[src/rtl/maxpool_2x2_row_pair_reader_pkg.sv]
// Shared definitions for the 2x2 max-pool row-pair reader.
// Latency: n/a (types, constants and a width helper only).
// Backpressure: n/a.
package maxpool_2x2_row_pair_reader_pkg;

    localparam int LANE_W       = 8;
    localparam int DEF_CHANNELS = 16;
    localparam int DEF_WIDTH    = 512;
    localparam int DEF_HEIGHT   = 256;

    // PRIME runs once after reset to move port B one row ahead of port A
    typedef enum logic [1:0] {
        ST_PRIME = 2'd0,
        ST_PAIR  = 2'd1,
        ST_SKIP  = 2'd2
    } rd_state_e;

    // Counter width for a range of n values, never narrower than one bit
    function automatic int cnt_w(input int n);
        return (n <= 2) ? 1 : $clog2(n);
    endfunction

endpackage

[src/rtl/maxpool_2x2_row_pair_reader_max4_lane.sv]
// One int8 lane: maximum of four inputs, signed or unsigned ordering.
// Latency: combinational.
// Backpressure: none (pure datapath).
module maxpool_2x2_row_pair_reader_max4_lane
    import maxpool_2x2_row_pair_reader_pkg::*;
#(
    parameter bit SIGNED = 1'b1
) (
    input  logic [LANE_W-1:0] a,
    input  logic [LANE_W-1:0] b,
    input  logic [LANE_W-1:0] c,
    input  logic [LANE_W-1:0] d,
    output logic [LANE_W-1:0] y
);

    // Flipping the MSB maps two's complement onto an unsigned order, so one comparator serves both modes
    logic [LANE_W-1:0] flip;
    logic [LANE_W-1:0] ka, kb, kc, kd;
    logic [LANE_W-1:0] m_ab, m_cd;

    assign flip = SIGNED ? {1'b1, {(LANE_W-1){1'b0}}} : '0;

    // Two-level compare tree, then undo the MSB flip
    always_comb begin
        ka   = a ^ flip;
        kb   = b ^ flip;
        kc   = c ^ flip;
        kd   = d ^ flip;
        m_ab = (ka > kb) ? ka : kb;
        m_cd = (kc > kd) ? kc : kd;
        y    = ((m_ab > m_cd) ? m_ab : m_cd) ^ flip;
    end

endmodule

[src/rtl/maxpool_2x2_row_pair_reader.sv]
// Reads even rows on FIFO port A and odd rows on port B in lockstep; emits one per-channel max per 2x2 window.
// Latency: odd-column issue at t -> o_valid at t+2; peak one pooled pixel every two cycles.
// Backpressure: odd-column pops wait until the output register is free; o_data holds while o_valid & ~o_ready.
module maxpool_2x2_row_pair_reader
    import maxpool_2x2_row_pair_reader_pkg::*;
#(
    parameter int DATA_WIDTH = 128,
    parameter int CHANNELS   = DEF_CHANNELS,
    parameter int WIDTH      = DEF_WIDTH,
    parameter int HEIGHT     = DEF_HEIGHT,
    parameter bit SIGNED     = 1'b1
) (
    input  logic                  clk,
    input  logic                  rst_n,
    input  logic [DATA_WIDTH-1:0] fifo_rd_data_a,
    input  logic [DATA_WIDTH-1:0] fifo_rd_data_b,
    input  logic                  fifo_empty_a,
    input  logic                  fifo_empty_b,
    input  logic                  fifo_wr_en,
    output logic                  fifo_rd_en_a,
    output logic                  fifo_rd_en_b,
    output logic [DATA_WIDTH-1:0] o_data,
    output logic                  o_valid,
    input  logic                  o_ready,
    output logic                  o_frame_done
);

    localparam int                COL_W     = cnt_w(WIDTH);
    localparam int                PAIR_W    = cnt_w(HEIGHT / 2);
    localparam logic [COL_W-1:0]  COL_LAST  = COL_W'(WIDTH - 1);
    localparam logic [PAIR_W-1:0] PAIR_LAST = PAIR_W'(HEIGHT / 2 - 1);

    rd_state_e             state, state_nxt;
    logic [COL_W-1:0]      col_cnt, col_cnt_nxt;
    logic [PAIR_W-1:0]     pair_cnt, pair_cnt_nxt;
    logic                  both_rdy, go, is_even, col_last;
    logic                  even_inflight, odd_inflight, last_inflight, o_last;
    logic [DATA_WIDTH-1:0] hold_a, hold_b, max_word;

    // A pop on port A is dropped by the FIFO during a write, so both ports back off together
    assign both_rdy = ~fifo_empty_a & ~fifo_empty_b & ~fifo_wr_en;
    assign is_even  = ~col_cnt[0];
    assign col_last = (col_cnt == COL_LAST);

    // Pop control and next state; every state walks WIDTH words then moves on
    always_comb begin
        state_nxt    = state;
        col_cnt_nxt  = col_cnt;
        pair_cnt_nxt = pair_cnt;
        go           = 1'b0;
        fifo_rd_en_a = 1'b0;
        fifo_rd_en_b = 1'b0;
        case (state)
            ST_PRIME: begin
                go           = ~fifo_empty_b;
                fifo_rd_en_b = go;
            end
            ST_PAIR: begin
                go           = both_rdy & (is_even | ((~o_valid | o_ready) & ~odd_inflight));
                fifo_rd_en_a = go;
                fifo_rd_en_b = go;
            end
            ST_SKIP: begin
                go           = both_rdy;
                fifo_rd_en_a = go;
                fifo_rd_en_b = go;
            end
            default: begin
                state_nxt = ST_PRIME;
            end
        endcase
        if (go) begin
            if (col_last) begin
                col_cnt_nxt = '0;
                case (state)
                    ST_PRIME: state_nxt = ST_PAIR;
                    ST_PAIR:  state_nxt = ST_SKIP;
                    ST_SKIP: begin
                        state_nxt    = ST_PAIR;
                        pair_cnt_nxt = (pair_cnt == PAIR_LAST) ? '0 : pair_cnt + PAIR_W'(1);
                    end
                    default:  state_nxt = ST_PRIME;
                endcase
            end else begin
                col_cnt_nxt = col_cnt + COL_W'(1);
            end
        end
    end

    // State and position counters
    always_ff @(posedge clk or negedge rst_n) begin
        if (!rst_n) begin
            state    <= ST_PRIME;
            col_cnt  <= '0;
            pair_cnt <= '0;
        end else begin
            state    <= state_nxt;
            col_cnt  <= col_cnt_nxt;
            pair_cnt <= pair_cnt_nxt;
        end
    end

    // Tag which kind of column's data arrives from the FIFO next cycle
    always_ff @(posedge clk or negedge rst_n) begin
        if (!rst_n) begin
            even_inflight <= 1'b0;
            odd_inflight  <= 1'b0;
            last_inflight <= 1'b0;
        end else begin
            even_inflight <= go & (state == ST_PAIR) & is_even;
            odd_inflight  <= go & (state == ST_PAIR) & ~is_even;
            last_inflight <= go & (state == ST_PAIR) & col_last & (pair_cnt == PAIR_LAST);
        end
    end

    // Even-column pixels from both rows wait here for their odd-column partners
    always_ff @(posedge clk or negedge rst_n) begin
        if (!rst_n) begin
            hold_a <= '0;
            hold_b <= '0;
        end else if (even_inflight) begin
            hold_a <= fifo_rd_data_a;
            hold_b <= fifo_rd_data_b;
        end
    end

    // One comparator tree per channel lane
    for (genvar i = 0; i < CHANNELS; i++) begin : g_lane
        maxpool_2x2_row_pair_reader_max4_lane #(
            .SIGNED (SIGNED)
        ) u_max4 (
            .a (hold_a[i*LANE_W +: LANE_W]),
            .b (hold_b[i*LANE_W +: LANE_W]),
            .c (fifo_rd_data_a[i*LANE_W +: LANE_W]),
            .d (fifo_rd_data_b[i*LANE_W +: LANE_W]),
            .y (max_word[i*LANE_W +: LANE_W])
        );
    end

    // Output register: the odd-column gate guarantees it is free whenever a result lands
    always_ff @(posedge clk or negedge rst_n) begin
        if (!rst_n) begin
            o_data  <= '0;
            o_valid <= 1'b0;
            o_last  <= 1'b0;
        end else if (odd_inflight) begin
            o_data  <= max_word;
            o_valid <= 1'b1;
            o_last  <= last_inflight;
        end else if (o_ready) begin
            o_valid <= 1'b0;
        end
    end

    assign o_frame_done = o_valid & o_ready & o_last;

endmodule

[config.mk]
export PLATFORM = ihp-sg13g2
export DESIGN_NAME = maxpool_2x2_row_pair_reader
export DESIGN_NICKNAME = d
export VERILOG_FILES = /design/src/rtl/maxpool_2x2_row_pair_reader_pkg.sv /design/src/rtl/maxpool_2x2_row_pair_reader_max4_lane.sv /design/src/rtl/maxpool_2x2_row_pair_reader.sv
export SDC_FILE = /design/constraint.sdc
export NUM_CORES = 1
export LEC_CHECK = 0
export BUFFER_PORTS_ARGS = -buffer_cell sg13g2_buf_2
export CORE_UTILIZATION = 25
export DETAILED_ROUTE_END_ITERATION = 10
export GPL_TIMING_DRIVEN = 0
export PLACE_DENSITY = 0.43
export SYNTH_ARGS = -nofsm -noshare
export SYNTH_HDL_FRONTEND = slang
export SYNTH_SLANG_ARGS = --single-unit
[constraint.sdc]
create_clock -name clk -period 3.25 [get_ports clk]
set_clock_uncertainty 0.15 [all_clocks]
set_input_delay 0.4875 -clock clk [delete_from_list [all_inputs] [get_ports clk]]
set_output_delay 0.4875 -clock clk [all_outputs]
set_load 0.005 [all_outputs]
[ihp-sg13g2_excerpts/config.mk]
# Excerpt of ihp-sg13g2/config.mk
# A value set with ?= is a default, which the design's own settings replace.
export DONT_USE_CELLS += \
sg13g2_lgcp_1 \
sg13g2_sighold \
sg13g2_slgcp_1 \
sg13g2_dfrbp_2
export MIN_ROUTING_LAYER    ?= Metal2
export MAX_ROUTING_LAYER    ?= Metal5
[ihp-sg13g2_excerpts/tech.lef]
# Excerpt of ihp-sg13g2/lef/sg13g2_tech.lef
LAYER Metal2
  TYPE ROUTING ;
  DIRECTION VERTICAL ;
  PITCH 0.48 ;
  WIDTH 0.20 ;
END Metal2
LAYER Metal3
  TYPE ROUTING ;
  DIRECTION HORIZONTAL ;
  PITCH 0.42 ;
  WIDTH 0.20 ;
END Metal3
LAYER Metal4
  TYPE ROUTING ;
  DIRECTION VERTICAL ;
  PITCH 0.48 ;
  WIDTH 0.20 ;
END Metal4
LAYER Metal5
  TYPE ROUTING ;
  DIRECTION HORIZONTAL ;
  PITCH 0.42 ;
  WIDTH 0.20 ;
END Metal5
# Excerpt of ihp-sg13g2/lef/sg13g2_stdcell.lef
SITE CoreSite
  CLASS CORE ;
  SIZE 0.48 BY 3.78 ;
END CoreSite
[ihp-sg13g2_excerpts/setRC.tcl]
# Excerpt of ihp-sg13g2/setRC.tcl
# Resistance in kohm and capacitance in pF, per um of wire. Final timing uses extracted values instead.
set_layer_rc -layer Metal2 -resistance 2.53519E-03 -capacitance 1.69121E-04
set_layer_rc -layer Metal3 -resistance 1.54329E-03 -capacitance 1.82832E-04
set_layer_rc -layer Metal4 -resistance 6.31424E-04 -capacitance 1.66454E-04
set_layer_rc -layer Metal5 -resistance 6.84051E-04 -capacitance 8.57431E-05
set_wire_rc -signal -resistance 2.07259E-03 -capacitance 1.73072E-04
set_wire_rc -clock -resistance 2.48603E-03 -capacitance 1.44812E-04
[ihp-sg13g2_excerpts/cells.lib]
/* Parts of the Liberty data used for synthesis and timing (excerpt, values as in the source). It
   holds, for a selection of cell families, the type with the most instances after synthesis (run
   1). Some cells of the worst setup path after layout (run 1) are included. Delay tables are given
   for some arcs of that path, cut to the rows and columns near its slews and loads. Where several
   tables fit an arc's edges, the slowest sets its delay; tables that set no delay on this path are
   left out. Everything else is left out. */
/* ihp-sg13g2/lib/sg13g2_stdcell_typ_1p20V_25C.lib */
library (sg13g2_stdcell_typ_1p20V_25C) {
  delay_model : table_lookup;
  capacitive_load_unit (1,pf);
  leakage_power_unit : "1pW";
  time_unit : "1ns";
  voltage_unit : "1V";
  nom_temperature : 25;
  nom_voltage : 1.2;
  operating_conditions (sg13g2_stdcell_typ_1p20V_25C) {
    process : 1;
    temperature : 25;
    voltage : 1.2;
  }
  lu_table_template (TIMING_DELAY_7x7ds1) {
    variable_1 : input_net_transition;
    variable_2 : total_output_net_capacitance;
  }
  cell (sg13g2_a21oi_2) {
    area : 14.5152;
    pin (Y) {
      direction : "output";
      function : "!((A1*A2)+B1)";
      timing () {
        related_pin : "B1";
        timing_sense : negative_unate;
        timing_type : combinational;
        when : "(A1 * !A2)";
        cell_fall (TIMING_DELAY_7x7ds1) {
          index_1 ("0.0186, 0.0966, 0.174");
          index_2 ("0.001, 0.0468");
          values ( \
            "0.0200406, 0.0739098", \
            "0.0394624, 0.119988", \
            "0.0497939, 0.154382" \
          );
        }
      }
    }
    pin (A1) {
      direction : "input";
      capacitance : 0.00581304;
    }
    pin (A2) {
      direction : "input";
      capacitance : 0.00608028;
    }
    pin (B1) {
      direction : "input";
      capacitance : 0.00564011;
    }
  }
  cell (sg13g2_buf_1) {
    area : 7.2576;
    cell_leakage_power : 110.317;
    pin (X) {
      direction : "output";
      function : "A";
      timing () {
        related_pin : "A";
        timing_sense : positive_unate;
        timing_type : combinational;
        cell_rise (TIMING_DELAY_7x7ds1) {
          index_1 ("0.0186, 0.0966");
          index_2 ("0.0234, 0.039");
          values ( \
            "0.115315, 0.158891", \
            "0.149228, 0.192875" \
          );
        }
      }
    }
    pin (A) {
      direction : "input";
      capacitance : 0.00226339;
    }
  }
  cell (sg13g2_buf_8) {
    area : 23.5872;
    pin (X) {
      direction : "output";
      function : "A";
      timing () {
        related_pin : "A";
        timing_sense : positive_unate;
        timing_type : combinational;
        cell_fall (TIMING_DELAY_7x7ds1) {
          index_1 ("0.0186, 0.0966, 0.174");
          index_2 ("0.001, 0.1872, 0.312");
          values ( \
            "0.0630408, 0.128584, 0.164302", \
            "0.100198, 0.166951, 0.202729", \
            "0.124937, 0.193854, 0.229647" \
          );
        }
      }
    }
    pin (A) {
      direction : "input";
      capacitance : 0.00856578;
    }
  }
  cell (sg13g2_dfrbpq_1) {
    area : 48.9888;
    cell_leakage_power : 510.516;
    pin (Q) {
      direction : "output";
      function : "IQ";
    }
    pin (CLK) {
      direction : "input";
      capacitance : 0.00276968;
    }
    pin (D) {
      direction : "input";
      capacitance : 0.00141962;
    }
    pin (RESET_B) {
      direction : "input";
      capacitance : 0.00508666;
    }
    ff (IQ,IQN) {
      clear : "RESET_B'";
      clocked_on : "CLK";
      next_state : "D";
    }
  }
  cell (sg13g2_mux2_1) {
    area : 18.144;
    cell_leakage_power : 246.339;
    pin (X) {
      direction : "output";
      function : "(!S*A0)+(S*A1)";
    }
    pin (A0) {
      direction : "input";
      capacitance : 0.00278055;
    }
    pin (A1) {
      direction : "input";
      capacitance : 0.00288461;
    }
    pin (S) {
      direction : "input";
      capacitance : 0.00505031;
    }
  }
  cell (sg13g2_mux2_2) {
    area : 19.9584;
    pin (X) {
      direction : "output";
      function : "(!S*A0)+(S*A1)";
      timing () {
        related_pin : "S";
        timing_sense : negative_unate;
        timing_type : combinational;
        when : "(A0 * !A1)";
        cell_rise (TIMING_DELAY_7x7ds1) {
          index_1 ("0.0966, 0.174");
          index_2 ("0.001, 0.0468, 0.078");
          values ( \
            "0.161034, 0.238787, 0.282912", \
            "0.181965, 0.259622, 0.303755" \
          );
        }
      }
    }
    pin (A0) {
      direction : "input";
      capacitance : 0.00277208;
    }
    pin (A1) {
      direction : "input";
      capacitance : 0.00287527;
    }
    pin (S) {
      direction : "input";
      capacitance : 0.00504218;
    }
  }
  cell (sg13g2_nand4_1) {
    area : 10.8864;
    pin (Y) {
      direction : "output";
      function : "!(A*B*C*D)";
      timing () {
        related_pin : "D";
        timing_sense : negative_unate;
        timing_type : combinational;
        cell_fall (TIMING_DELAY_7x7ds1) {
          index_1 ("0.0966, 0.174");
          index_2 ("0.001, 0.0234");
          values ( \
            "0.108794, 0.289985", \
            "0.1265, 0.313436" \
          );
        }
      }
    }
    pin (A) {
      direction : "input";
      capacitance : 0.00287103;
    }
    pin (B) {
      direction : "input";
      capacitance : 0.00301034;
    }
    pin (C) {
      direction : "input";
      capacitance : 0.00302907;
    }
    pin (D) {
      direction : "input";
      capacitance : 0.00299934;
    }
  }
  cell (sg13g2_o21ai_1) {
    area : 9.072;
    cell_leakage_power : 126.64;
    pin (Y) {
      direction : "output";
      function : "!((A1+A2)*B1)";
      timing () {
        related_pin : "A2";
        timing_sense : negative_unate;
        timing_type : combinational;
        cell_rise (TIMING_DELAY_7x7ds1) {
          index_1 ("0.0186, 0.0966, 0.174");
          index_2 ("0.001, 0.0234");
          values ( \
            "0.0584838, 0.216364", \
            "0.0878974, 0.251992", \
            "0.108542, 0.286795" \
          );
        }
      }
    }
    pin (A1) {
      direction : "input";
      capacitance : 0.00337155;
    }
    pin (A2) {
      direction : "input";
      capacitance : 0.0033406;
    }
    pin (B1) {
      direction : "input";
      capacitance : 0.00320963;
    }
  }
  cell (sg13g2_or2_1) {
    area : 9.072;
    pin (X) {
      direction : "output";
      function : "(A+B)";
      timing () {
        related_pin : "A";
        timing_sense : positive_unate;
        timing_type : combinational;
        cell_fall (TIMING_DELAY_7x7ds1) {
          index_1 ("0.0186, 0.0966");
          index_2 ("0.001, 0.0234, 0.039");
          values ( \
            "0.0927283, 0.157376, 0.193404", \
            "0.122088, 0.187558, 0.223618" \
          );
        }
      }
    }
    pin (A) {
      direction : "input";
      capacitance : 0.00246875;
    }
    pin (B) {
      direction : "input";
      capacitance : 0.00229712;
    }
  }
}
# Use of the excerpt's cells after synthesis (run 1)
[synth_cells_by_type] cell="mux2_1" n=478 total_area_um2=8672.8
[synth_cells_by_type] cell="dfrbpq_1" n=407 total_area_um2=19938.4
[synth_cells_by_type] cell="o21ai_1" n=330 total_area_um2=2993.8
[synth_cells_by_type] cell="buf_1" n=311 total_area_um2=2257.1
[synth_cells_by_type] cell="nand4_1" n=53 total_area_um2=577.0
[synth_cells_by_type] cell="or2_1" n=27 total_area_um2=244.9
[synth_cells_by_type] cell="buf_8" n=6 total_area_um2=141.5
[synth_cells_by_type] cell="a21oi_2" n=5 total_area_um2=72.6
[synth_cells_by_type] cell="mux2_2" n=2 total_area_um2=39.9
[synth_cells_by_type] cell="types not in the excerpt (28)" n=1938 total_area_um2=17825.8
[synth_cells_by_type] cell="total" n=3557 total_area_um2=52763.8

# Cell delays on the worst setup path of the routed design (run 1)
# Extracted parasitics: loads include the wires, and delays are computed at the effective capacitance, not at the whole load.
[layout_path_start] path_type="input-to-reg" port_arrival_ns=0.4875
[layout_path_arcs] cell="buf_8" pins="A -> X" edges="fall -> fall" wire_delay_in_ns=0.0006 input_transition_ns=0.0012 fanout=5 output_load_pF=0.0224 arc_delay_ns=0.0621 out_arrival_ns=0.5502
[layout_path_arcs] cell="or2_1" pins="A -> X" edges="fall -> fall" wire_delay_in_ns=0.0004 input_transition_ns=0.0230 fanout=1 output_load_pF=0.0037 arc_delay_ns=0.1023 out_arrival_ns=0.6528
[layout_path_arcs] cell="a221oi_1" pins="B2 -> Y" edges="fall -> rise" wire_delay_in_ns=0.0000 input_transition_ns=0.0295 fanout=2 output_load_pF=0.0098 arc_delay_ns=0.1898 out_arrival_ns=0.8427
[layout_path_arcs] cell="nand4_1" pins="A -> Y" edges="rise -> fall" wire_delay_in_ns=0.0002 input_transition_ns=0.1840 fanout=2 output_load_pF=0.0157 arc_delay_ns=0.2362 out_arrival_ns=1.0790
[layout_path_arcs] cell="o21ai_1" pins="A1 -> Y" edges="fall -> rise" wire_delay_in_ns=0.0004 input_transition_ns=0.2160 fanout=1 output_load_pF=0.0037 arc_delay_ns=0.1423 out_arrival_ns=1.2218
[layout_path_arcs] cell="buf_2" pins="A -> X" edges="rise -> rise" wire_delay_in_ns=0.0000 input_transition_ns=0.0918 fanout=5 output_load_pF=0.0218 arc_delay_ns=0.1235 out_arrival_ns=1.3453
[layout_path_arcs] cell="o21ai_1" pins="B1 -> Y" edges="rise -> fall" wire_delay_in_ns=0.0001 input_transition_ns=0.0559 fanout=1 output_load_pF=0.0053 arc_delay_ns=0.0604 out_arrival_ns=1.4057
[layout_path_arcs] cell="buf_4" pins="A -> X" edges="fall -> fall" wire_delay_in_ns=0.0001 input_transition_ns=0.0560 fanout=2 output_load_pF=0.0111 arc_delay_ns=0.0874 out_arrival_ns=1.4932
[layout_path_arcs] cell="buf_1" pins="A -> X" edges="fall -> fall" wire_delay_in_ns=0.0001 input_transition_ns=0.0246 fanout=8 output_load_pF=0.0441 arc_delay_ns=0.1564 out_arrival_ns=1.6497
[layout_path_arcs] cell="mux2_2" pins="S -> X" edges="fall -> rise" wire_delay_in_ns=0.0005 input_transition_ns=0.1408 fanout=4 output_load_pF=0.0160 arc_delay_ns=0.1983 out_arrival_ns=1.8484
[layout_path_arcs] cell="or4_1" pins="A -> X" edges="rise -> rise" wire_delay_in_ns=0.0002 input_transition_ns=0.0519 fanout=2 output_load_pF=0.0118 arc_delay_ns=0.1193 out_arrival_ns=1.9679
[layout_path_arcs] cell="a21oi_2" pins="B1 -> Y" edges="rise -> fall" wire_delay_in_ns=0.0001 input_transition_ns=0.0592 fanout=1 output_load_pF=0.0043 arc_delay_ns=0.0350 out_arrival_ns=2.0031
[layout_path_arcs] cell="o21ai_1" pins="B1 -> Y" edges="fall -> rise" wire_delay_in_ns=0.0000 input_transition_ns=0.0370 fanout=2 output_load_pF=0.0079 arc_delay_ns=0.0573 out_arrival_ns=2.0604
[layout_path_arcs] cell="nand4_1" pins="D -> Y" edges="rise -> fall" wire_delay_in_ns=0.0001 input_transition_ns=0.1142 fanout=2 output_load_pF=0.0096 arc_delay_ns=0.1832 out_arrival_ns=2.2436
[layout_path_arcs] cell="o21ai_1" pins="A2 -> Y" edges="fall -> rise" wire_delay_in_ns=0.0001 input_transition_ns=0.1409 fanout=1 output_load_pF=0.0045 arc_delay_ns=0.1264 out_arrival_ns=2.3700
[layout_path_arcs] cell="a21o_1" pins="A1 -> X" edges="rise -> rise" wire_delay_in_ns=0.0000 input_transition_ns=0.0961 fanout=1 output_load_pF=0.0101 arc_delay_ns=0.1452 out_arrival_ns=2.5152
[layout_path_arcs] cell="buf_8" pins="A -> X" edges="rise -> rise" wire_delay_in_ns=0.0001 input_transition_ns=0.0549 fanout=3 output_load_pF=0.0238 arc_delay_ns=0.0824 out_arrival_ns=2.5978
[layout_path_arcs] cell="buf_8" pins="A -> X" edges="rise -> rise" wire_delay_in_ns=0.0003 input_transition_ns=0.0265 fanout=3 output_load_pF=0.0144 arc_delay_ns=0.0649 out_arrival_ns=2.6630
[layout_path_arcs] cell="buf_1" pins="A -> X" edges="rise -> rise" wire_delay_in_ns=0.0001 input_transition_ns=0.0209 fanout=8 output_load_pF=0.0385 arc_delay_ns=0.1583 out_arrival_ns=2.8214
[layout_path_arcs] cell="a21oi_1" pins="A2 -> Y" edges="rise -> fall" wire_delay_in_ns=0.0003 input_transition_ns=0.1620 fanout=1 output_load_pF=0.0051 arc_delay_ns=0.1093 out_arrival_ns=2.9310
[layout_path_arcs] cell="a221oi_1" pins="A2 -> Y" edges="fall -> rise" wire_delay_in_ns=0.0000 input_transition_ns=0.0641 fanout=1 output_load_pF=0.0033 arc_delay_ns=0.1567 out_arrival_ns=3.0878
[layout_path_end] arrival_time_ns=3.0878 t_required_ns=3.2657 path_slack_ns=0.1779

==> metrics.txt, run 1 <==
# TYPE chip_impl_metric gauge
chip_impl_metric{name="detailed_place_hpwl",unit="mm"} 126
chip_impl_info{name="synth.top_cells.by_count",value="478 x mux2_1, 407 x dfrbpq_1, 330 x o21ai_1"} 1
chip_impl_metric{name="fanout_violations",unit=""} 0
chip_impl_metric{name="postLayoutCoreUtil",unit="%"} 28.3
chip_impl_info{name="setup_repair_after_global_routing_missed_its_margin",value="true"} 1
chip_impl_info{name="yosys_most_used_dff",value="dfrbpq_1"} 1
chip_impl_metric{name="finalNetCount",unit=""} 4305
chip_impl_metric{name="setup_viol",unit=""} 0
chip_impl_metric{name="insertion_delay",unit="ps"} 310
chip_impl_metric{name="maxCapViolCount",unit=""} 0
chip_impl_metric{name="post_cts_hold_buffer_count",unit=""} 0
chip_impl_metric{name="buffer_ports.inserted",unit=""} 280
chip_impl_metric{name="yosysSeqAreaShare",unit="%"} 37.8
chip_impl_metric{name="tightestPinTransition",unit="ps"} 688
chip_impl_metric{name="die-area",unit="µm²"} 244000
chip_impl_metric{name="dieHeight",unit="µm"} 494
chip_impl_info{name="worstSetupEndpoint",value="o_data[68]"} 1
chip_impl_metric{name="maximum_vdd_ir_drop",unit="V"} 0.00610
chip_impl_metric{name="crit_path_dat",unit="ps"} 3090
chip_impl_metric{name="cell_area_after_placement",unit="µm²"} 56400
chip_impl_metric{name="syn-cell-area",unit="µm²"} 52800
chip_impl_metric{name="power.static_leakage",unit="µW"} 9.68
chip_impl_metric{name="grt_pass1_vias",unit=""} 27100
chip_impl_metric{name="ys_warn_count",unit=""} 1
chip_impl_metric{name="finalCriticalPeriod",unit="ps"} 3070
chip_impl_metric{name="required_time_at_the_worst_slack_endpoint",unit="ps"} 3270
chip_impl_metric{name="yosys_register_bits",unit=""} 407
chip_impl_metric{name="nWellTaps",unit=""} 0
chip_impl_metric{name="power_per_cell_area",unit="nW/µm²"} 379
chip_impl_info{name="synthMostInstantiatedCell",value="mux2_1"} 1
chip_impl_metric{name="yosysTopAreaCellShare",unit="%"} 37.8
chip_impl_info{name="clockRootBuffer",value="buf_16"} 1
chip_impl_metric{name="wl_per_cell",unit="µm"} 38.2
chip_impl_metric{name="grt_max_degree",unit=""} 9
chip_impl_metric{name="ff2ff_path_depth",unit=""} 18
chip_impl_metric{name="area.growth.synth_to_final",unit="%"} 12.4
chip_impl_metric{name="top_ports",unit=""} 394
chip_impl_metric{name="die_width",unit="µm"} 494
chip_impl_metric{name="num_rows",unit=""} 121
chip_impl_info{name="worstSetupEndpointType",value="flip-flop"} 1
chip_impl_info{name="synth_area_leaders",value="dfrbpq_1 38%, mux2_1 16%, o21ai_1 5.7%, buf_1 4.3%, nand2_1 4.3%"} 1
chip_impl_metric{name="core_area",unit="µm²"} 210000
chip_impl_metric{name="grt_overflow_total",unit=""} 0
chip_impl_metric{name="achievable-frequency",unit="MHz"} 326
chip_impl_metric{name="fin_crit_sh",unit="%"} 94.5
chip_impl_metric{name="global_route_wire_length_before_repair",unit="mm"} 219
chip_impl_info{name="reg2reg_to",value="o_data[92]"} 1
chip_impl_info{name="worstSetupStartpoint",value="fifo_rd_data_b[71]"} 1
chip_impl_metric{name="drt_drc_violations_left",unit=""} 0
chip_impl_metric{name="gpl.final_weighted_congestion",unit=""} 0.505
chip_impl_metric{name="floorplan.initialDensity",unit="%"} 25.1
chip_impl_metric{name="cts_buffers",unit=""} 60
chip_impl_metric{name="layout-drive-gt1-share",unit="%"} 11.0
chip_impl_metric{name="ctsLongestPathBuffers",unit=""} 3
chip_impl_metric{name="gate_count_post_synth",unit=""} 3557
chip_impl_metric{name="final_cell_area",unit="µm²"} 59300
chip_impl_metric{name="htreeDepth",unit=""} 3
chip_impl_metric{name="setup_slack",unit="ps"} 178
chip_impl_metric{name="drt_wl_total",unit="mm"} 155
chip_impl_info{name="worstHoldPathType",value="reg -> reg"} 1
chip_impl_metric{name="cts.clk_slew.worst_paths",unit="ps"} 30
chip_impl_metric{name="fillCellCount",unit=""} 14300
chip_impl_metric{name="first_iter_violations",unit=""} 1279
chip_impl_info{name="worstReg2RegStart",value="hold_b[88]"} 1
chip_impl_metric{name="cts.sink_count",unit=""} 407
chip_impl_metric{name="ys_types",unit=""} 37
chip_impl_metric{name="dr_total_vias",unit=""} 25500
chip_impl_metric{name="dpl_worst_slack",unit="ps"} -153
chip_impl_metric{name="postRouteAntennaNets",unit=""} 0
chip_impl_metric{name="synth_fp_nets",unit=""} 3819
chip_impl_info{name="start_kind",value="primary input"} 1
chip_impl_metric{name="antenna_cells",unit=""} 0
chip_impl_metric{name="timing.max_slew.rel_slack",unit="%"} 72.6
chip_impl_metric{name="avgViaCountPerCell",unit=""} 6.31
chip_impl_metric{name="dr.pass1.iters",unit=""} 4
chip_impl_metric{name="critical_path_peak_fanout",unit=""} 8
chip_impl_metric{name="slew_viol_final",unit=""} 0
chip_impl_info{name="critPathKind",value="in -> reg"} 1
chip_impl_metric{name="reg2reg_setup_slack",unit="ps"} 390
chip_impl_info{name="result_of_the_run",value="complete, no violations"} 1
chip_impl_metric{name="report.final.hold_viol_count",unit=""} 0
chip_impl_info{name="cts_tree",value="done"} 1
chip_impl_metric{name="grt_use_total",unit="%"} 8.00
chip_impl_metric{name="post_synth.cell_area_avg",unit="µm²"} 14.8
chip_impl_info{name="synth_top_area_cell",value="dfrbpq_1"} 1
chip_impl_metric{name="grt_antenna_before_repair",unit=""} 6
[routing by layer]
| metal | up-vias | track usage [%] | wire length [µm] |
|---|---|---|---|
| Metal2 | 11900 | 18.4 | 79300 |
| Metal3 | 273 | 13.9 | 73100 |
| Metal1 | 13400 | - | - |
| Metal4 | 0 | 0.0422 | 2290 |
| Metal5 | - | 0 | 0 |
[flip-flops by register name, summed over array words and instances, names as in the netlist]
register       count
col_cnt            9
even_inflight      1
hold_a           128
hold_b           128
last_inflight      1
o_data           128
o_last             1
o_valid            1
odd_inflight       1
pair_cnt           7
state              2
[worst min path at each step]
stage                        from          end  slack, ps  cells after the start
6_report              pair_cnt[5]  pair_cnt[5]        130                      1
5_1_grt        fifo_rd_data_b[59]   hold_b[59]        110                      3
4_1_cts        fifo_rd_data_b[59]   hold_b[59]         90                      3
3_5_place_dp          pair_cnt[6]  pair_cnt[6]        120                      1
3_3_place_gp          pair_cnt[6]  pair_cnt[6]        120                      1
2_1_floorplan         pair_cnt[3]  pair_cnt[3]        110                      1
[placed cells by master (no fill, tap or decap), drive strengths merged, types with 21 or more instances in the layout]
| cell type | Yosys | layout |
|---|---|---|
| nand3 | 72 | 72 |
| nor3 | 55 | 55 |
| xor2 | 69 | 69 |
| xnor2 | 68 | 68 |
| and2 | 43 | 43 |
| nor2b | 130 | 130 |
| o21ai | 330 | 330 |
| nand4 | 53 | 53 |
| nor2 | 177 | 177 |
| a21o | 52 | 52 |
| a22oi | 67 | 67 |
| nand2 | 311 | 311 |
| nor4 | 42 | 42 |
| nand3b | 21 | 21 |
| dfrbpq | 407 | 407 |
| a21oi | 160 | 160 |
| buf | 394 | 883 |
| or2 | 27 | 27 |
| inv | 247 | 248 |
| nand2b | 218 | 218 |
| mux2 | 480 | 480 |
| a221oi | 96 | 96 |
[kinds of logic after synthesis]
kind of cell	share of synthesized area (%)
muxes	16.5
DFF	37.8
xor gates and xnor gates	3.77
and+or+nand+nor	19.6
AOI/OAI and AO/OA	13.7
buffers and inverters	8.60
[per-stage QoR]
| stage | total power [µW] | std cells | TNS (ps) | hold slack [ps] |
|---|---|---|---|---|
| floorplan | 15500 | 3557 | 0 | 109 |
| global placement | 18000 | 3837 | -1300560 | 119 |
| detailed placement | 17900 | 3981 | -487 | 124 |
| CTS | 22600 | 4047 | 0 | 93.2 |
| global route | 23800 | 4047 | -8.38 | 106 |
| finish | 22500 | 4047 | 0 | 128 |
[layout make-up]
| cell class | count | area, µm² | area share, % |
|---|---|---|---|
| Buffer | 394 | 3190 | 5.37 |
| Clock buffer | 65 | 2950 | 4.97 |
| Sequential cell | 407 | 19900 | 33.6 |
| Inverter | 247 | 1360 | 2.29 |
| Timing Repair Buffer | 424 | 3590 | 6.05 |
| Multi-Input combinational cell | 2509 | 28300 | 47.7 |
| Clock inverter | 1 | 5.44 | 0.00918 |
[report_power, final]
group	internal (µW)	total [µW]	switching (µW)
registers	8920	9530	607
logic	4060	8310	4250
clock network	2910	4630	1720
[critical path, stage by stage]
cell and delay [ps]:
buf_8 60, or2_1 100, a221oi_1 190, nand4_1 240, o21ai_1 140, buf_2 120, o21ai_1 60, buf_4 90
buf_1 160, mux2_2 200, or4_1 120, a21oi_2 40, o21ai_1 60, nand4_1 180, o21ai_1 130, a21o_1 150
buf_8 80, buf_8 60, buf_1 160, a21oi_1 110, a221oi_1 160
[timing repair]
action / 4_1_cts / 5_1_grt
endpoints found under the setup margin: 0 / 13
setup buffers: 0 / 0
gates resized for setup: 0 / 2
Note: power is estimated with default switching activity, not from simulation.
==> inputs of run 2 (changes only) <==
--- a/config.mk
+++ b/config.mk
@@ -6,6 +6,7 @@
 export NUM_CORES = 1
 export LEC_CHECK = 0
 export BUFFER_PORTS_ARGS = -buffer_cell sg13g2_buf_2
+export CORE_MARGIN = 20
 export CORE_UTILIZATION = 25
 export DETAILED_ROUTE_END_ITERATION = 10
 export GPL_TIMING_DRIVEN = 0
==> run 2 against run 1 <==
- the run now ends with max-fanout violations unresolved
- total power about the same
- routed wire length up 0.58%
- setup slack better by 25 ps
- largest cell class unchanged
- non-clock buffer count shrank 2
- die area grew 2.0%
- largest power group unchanged
- clock power about the same
==> metrics.txt, run 2 (same netlist as run 1, synthesis figures left out) <==
# TYPE chip_impl_metric gauge
chip_impl_info{name="result_of_the_run",value="finished, violations left"} 1
chip_impl_info{name="failed_checks",value="max-fanout violations"} 1
chip_impl_info{name="timing.hold.worst.start",value="col_cnt[8]"} 1
chip_impl_metric{name="number_of_placed_instances_taps_included",unit=""} 3979
chip_impl_info{name="cts_tree",value="done"} 1
chip_impl_metric{name="first_iter_violations",unit=""} 1108
chip_impl_metric{name="layout.cells.non_filler",unit=""} 4048
chip_impl_metric{name="critical-path-max-stage-delay",unit="ps"} 260
chip_impl_metric{name="avgViaCountPerCell",unit=""} 6.33
chip_impl_metric{name="dpl_worst_slack",unit="ps"} -132
chip_impl_metric{name="maxCapViolCount",unit=""} 0
chip_impl_metric{name="gpl.final_weighted_congestion",unit=""} 0.515
chip_impl_metric{name="crit_path_dat",unit="ps"} 3100
chip_impl_metric{name="top_ports",unit=""} 394
chip_impl_info{name="worstSetupStartpoint",value="fifo_rd_data_a[93]"} 1
chip_impl_metric{name="fanout_violations",unit=""} 3
chip_impl_metric{name="fillCellCount",unit=""} 14200
chip_impl_metric{name="achievable-frequency",unit="MHz"} 328
chip_impl_metric{name="detailed_place_hpwl",unit="mm"} 127
chip_impl_metric{name="cts.sink_count",unit=""} 407
chip_impl_metric{name="timing.hold.ws",unit="ps"} 127
chip_impl_metric{name="share_clk_of_total_power",unit="%"} 20.5
chip_impl_metric{name="post_cts_hold_buffer_count",unit=""} 0
chip_impl_metric{name="required_time_at_the_worst_slack_endpoint",unit="ps"} 3300
chip_impl_metric{name="setup_viol",unit=""} 0
chip_impl_metric{name="dieHeight",unit="µm"} 499
chip_impl_metric{name="finalCriticalPeriod",unit="ps"} 3050
chip_impl_metric{name="postRouteAntennaNets",unit=""} 0
chip_impl_metric{name="postCtsSetupRepairBufs",unit=""} 0
chip_impl_metric{name="grt_antenna_before_repair",unit=""} 1
chip_impl_metric{name="grt_use_total",unit="%"} 7.88
chip_impl_info{name="worstHoldPathType",value="reg -> reg"} 1
chip_impl_metric{name="finalNetCount",unit=""} 4303
chip_impl_metric{name="core_area",unit="µm²"} 208000
chip_impl_metric{name="grt_pass1_vias",unit=""} 27200
chip_impl_info{name="final_cell_mix",value="478 x mux2_1, 451 x buf_1, 407 x dfrbpq_1"} 1
chip_impl_metric{name="drt_drc_violations_left",unit=""} 0
chip_impl_metric{name="floorplan.initialDensity",unit="%"} 25.4
chip_impl_metric{name="insertion_delay",unit="ps"} 320
chip_impl_metric{name="ctsLongestPathBuffers",unit=""} 3
chip_impl_info{name="worstReg2RegStart",value="hold_b[88]"} 1
chip_impl_metric{name="grt_max_degree",unit=""} 9
chip_impl_info{name="slowest_stage",value="nor4_1"} 1
chip_impl_metric{name="metal2_length",unit="mm"} 80.2
chip_impl_metric{name="cts_buffers",unit=""} 60
chip_impl_metric{name="die_width",unit="µm"} 499
chip_impl_metric{name="buffer_ports.inserted",unit=""} 280
chip_impl_info{name="path_cells",value="buf_2 -> nor2b_1 -> a21oi_1 -> nand4_1 -> nor4_1 -> nor4_1 -> o21ai_1 -> buf_2 -> mux2_1 -> nand2_1 -> nand4_1 -> o21ai_1 -> nand3_1 -> a221oi_1 -> buf_1 -> buf_2 -> buf_1 -> mux2_1 -> mux2_1"} 1
chip_impl_info{name="setup_repair_after_global_routing_missed_its_margin",value="false"} 1
chip_impl_metric{name="layout-drive-gt1-share",unit="%"} 11.0
chip_impl_metric{name="metal3_length",unit="mm"} 73.8
chip_impl_metric{name="power.static_leakage",unit="µW"} 9.57
chip_impl_metric{name="metal4RoutedLength",unit="mm"} 1.49
chip_impl_metric{name="pwr-share-comb",unit="%"} 37.1
chip_impl_metric{name="power.share.switching",unit="%"} 29.3
chip_impl_info{name="start_kind",value="primary input"} 1
chip_impl_info{name="clockRootBuffer",value="buf_16"} 1
chip_impl_info{name="most_frequent_standard_cell_in_the_layout_excluding_fill_and_tap_cells",value="mux2_1"} 1
chip_impl_metric{name="postCtsResizedCells",unit=""} 0
chip_impl_metric{name="holdPathStages",unit=""} 1
chip_impl_metric{name="die-area",unit="µm²"} 249000
chip_impl_metric{name="sequentialPowerShare",unit="%"} 42.4
chip_impl_metric{name="critical_path_peak_fanout",unit=""} 8
chip_impl_info{name="maxUsedRoutingLayer",value="Metal5"} 1
chip_impl_metric{name="drt_wl_total",unit="mm"} 156
chip_impl_metric{name="area.growth.synth_to_final",unit="%"} 12.4
chip_impl_metric{name="slew_viol_final",unit=""} 0
chip_impl_metric{name="dr_total_vias",unit=""} 25600
chip_impl_metric{name="cts.clk_slew.worst_paths",unit="ps"} 30
chip_impl_metric{name="global_route_wire_length_before_repair",unit="mm"} 221
chip_impl_metric{name="htreeDepth",unit=""} 3
chip_impl_metric{name="cell_internal_pwr",unit="µW"} 15900
chip_impl_info{name="worstSetupEndpointType",value="flip-flop"} 1
chip_impl_metric{name="timing.max_slew.rel_slack",unit="%"} 74.2
chip_impl_metric{name="nWellTaps",unit=""} 0
chip_impl_metric{name="dr.pass1.iters",unit=""} 4
chip_impl_info{name="reg_top3",value="hold_a (128), hold_b (128), o_data (128)"} 1
chip_impl_metric{name="power_per_cell_area",unit="nW/µm²"} 379
chip_impl_metric{name="setup_slack",unit="ps"} 203
chip_impl_metric{name="report.final.hold_viol_count",unit=""} 0
chip_impl_metric{name="ff2ff_path_depth",unit=""} 18
chip_impl_metric{name="fin_crit_sh",unit="%"} 93.8
chip_impl_metric{name="maximum_vdd_ir_drop",unit="V"} 0.00657
chip_impl_metric{name="switchingPower",unit="µW"} 6580
chip_impl_metric{name="grt_overflow_total",unit=""} 0
chip_impl_info{name="critPathKind",value="in -> reg"} 1
chip_impl_metric{name="wl_per_cell",unit="µm"} 38.4
chip_impl_metric{name="num_rows",unit=""} 120
chip_impl_metric{name="tightestPinTransition",unit="ps"} 646
## run 2: layout make-up
| cell class | count | area, µm² | share of cell area (%) |
|---|---|---|---|
| Sequential cell | 407 | 19900 | 33.6 |
| Clock inverter | 1 | 5.44 | 0.00918 |
| Inverter | 247 | 1360 | 2.29 |
| Clock buffer | 65 | 2950 | 4.97 |
| Timing Repair Buffer | 422 | 3570 | 6.03 |
| Buffer | 394 | 3180 | 5.37 |
| Multi-Input combinational cell | 2509 | 28300 | 47.7 |
| Antenna cell | 3 | 16.3 | 0.0275 |
## run 2: power groups by stage
stage	Clock [µW]	Sequential, µW	Combinational [µW]
finish	4620	9520	8340
global placement	0	9710	8290
CTS	4690	9530	8410
floorplan	0	9420	6120
global route	4910	9660	9270
detailed placement	0	9570	8370
## run 2: path summary, 6_finish.rpt
check / to / slack, ps
max in group asynchronous: hold_b[89] / 1030
setup / recovery: o_data[93] / 200
min in group asynchronous: col_cnt[8] / 870
hold reg to reg: col_cnt[8] / 130
hold / removal: col_cnt[8] / 130
setup reg to reg: o_data[93] / 350
## run 2: metal layers
metal | GRT usage (%) | up-vias
Metal1 | - | 13400
Metal2 | 18.3 | 12000
Metal3 | 13.6 | 248
Metal4 | 0 | 2
Metal5 | 0 | -
## run 2: through the flow
stage / setup TNS (ps) / cell area [µm²] / util, % / power [µW]
floorplan: 0 / 52800 / - / 15500
global placement: -1303470 / 55300 / 26.6 / 18000
detailed placement: -568 / 56300 / 27.1 / 17900
CTS: 0 / 59300 / 28.5 / 22600
global route: 0 / 59300 / 28.5 / 23800
finish: 0 / 59300 / 28.5 / 22500
## run 2: critical path: cells and delay by family
family	cells	cell delay (ps)
compound gates	4	400
buf+inv	5	670
mux	3	590
simple gates	7	950
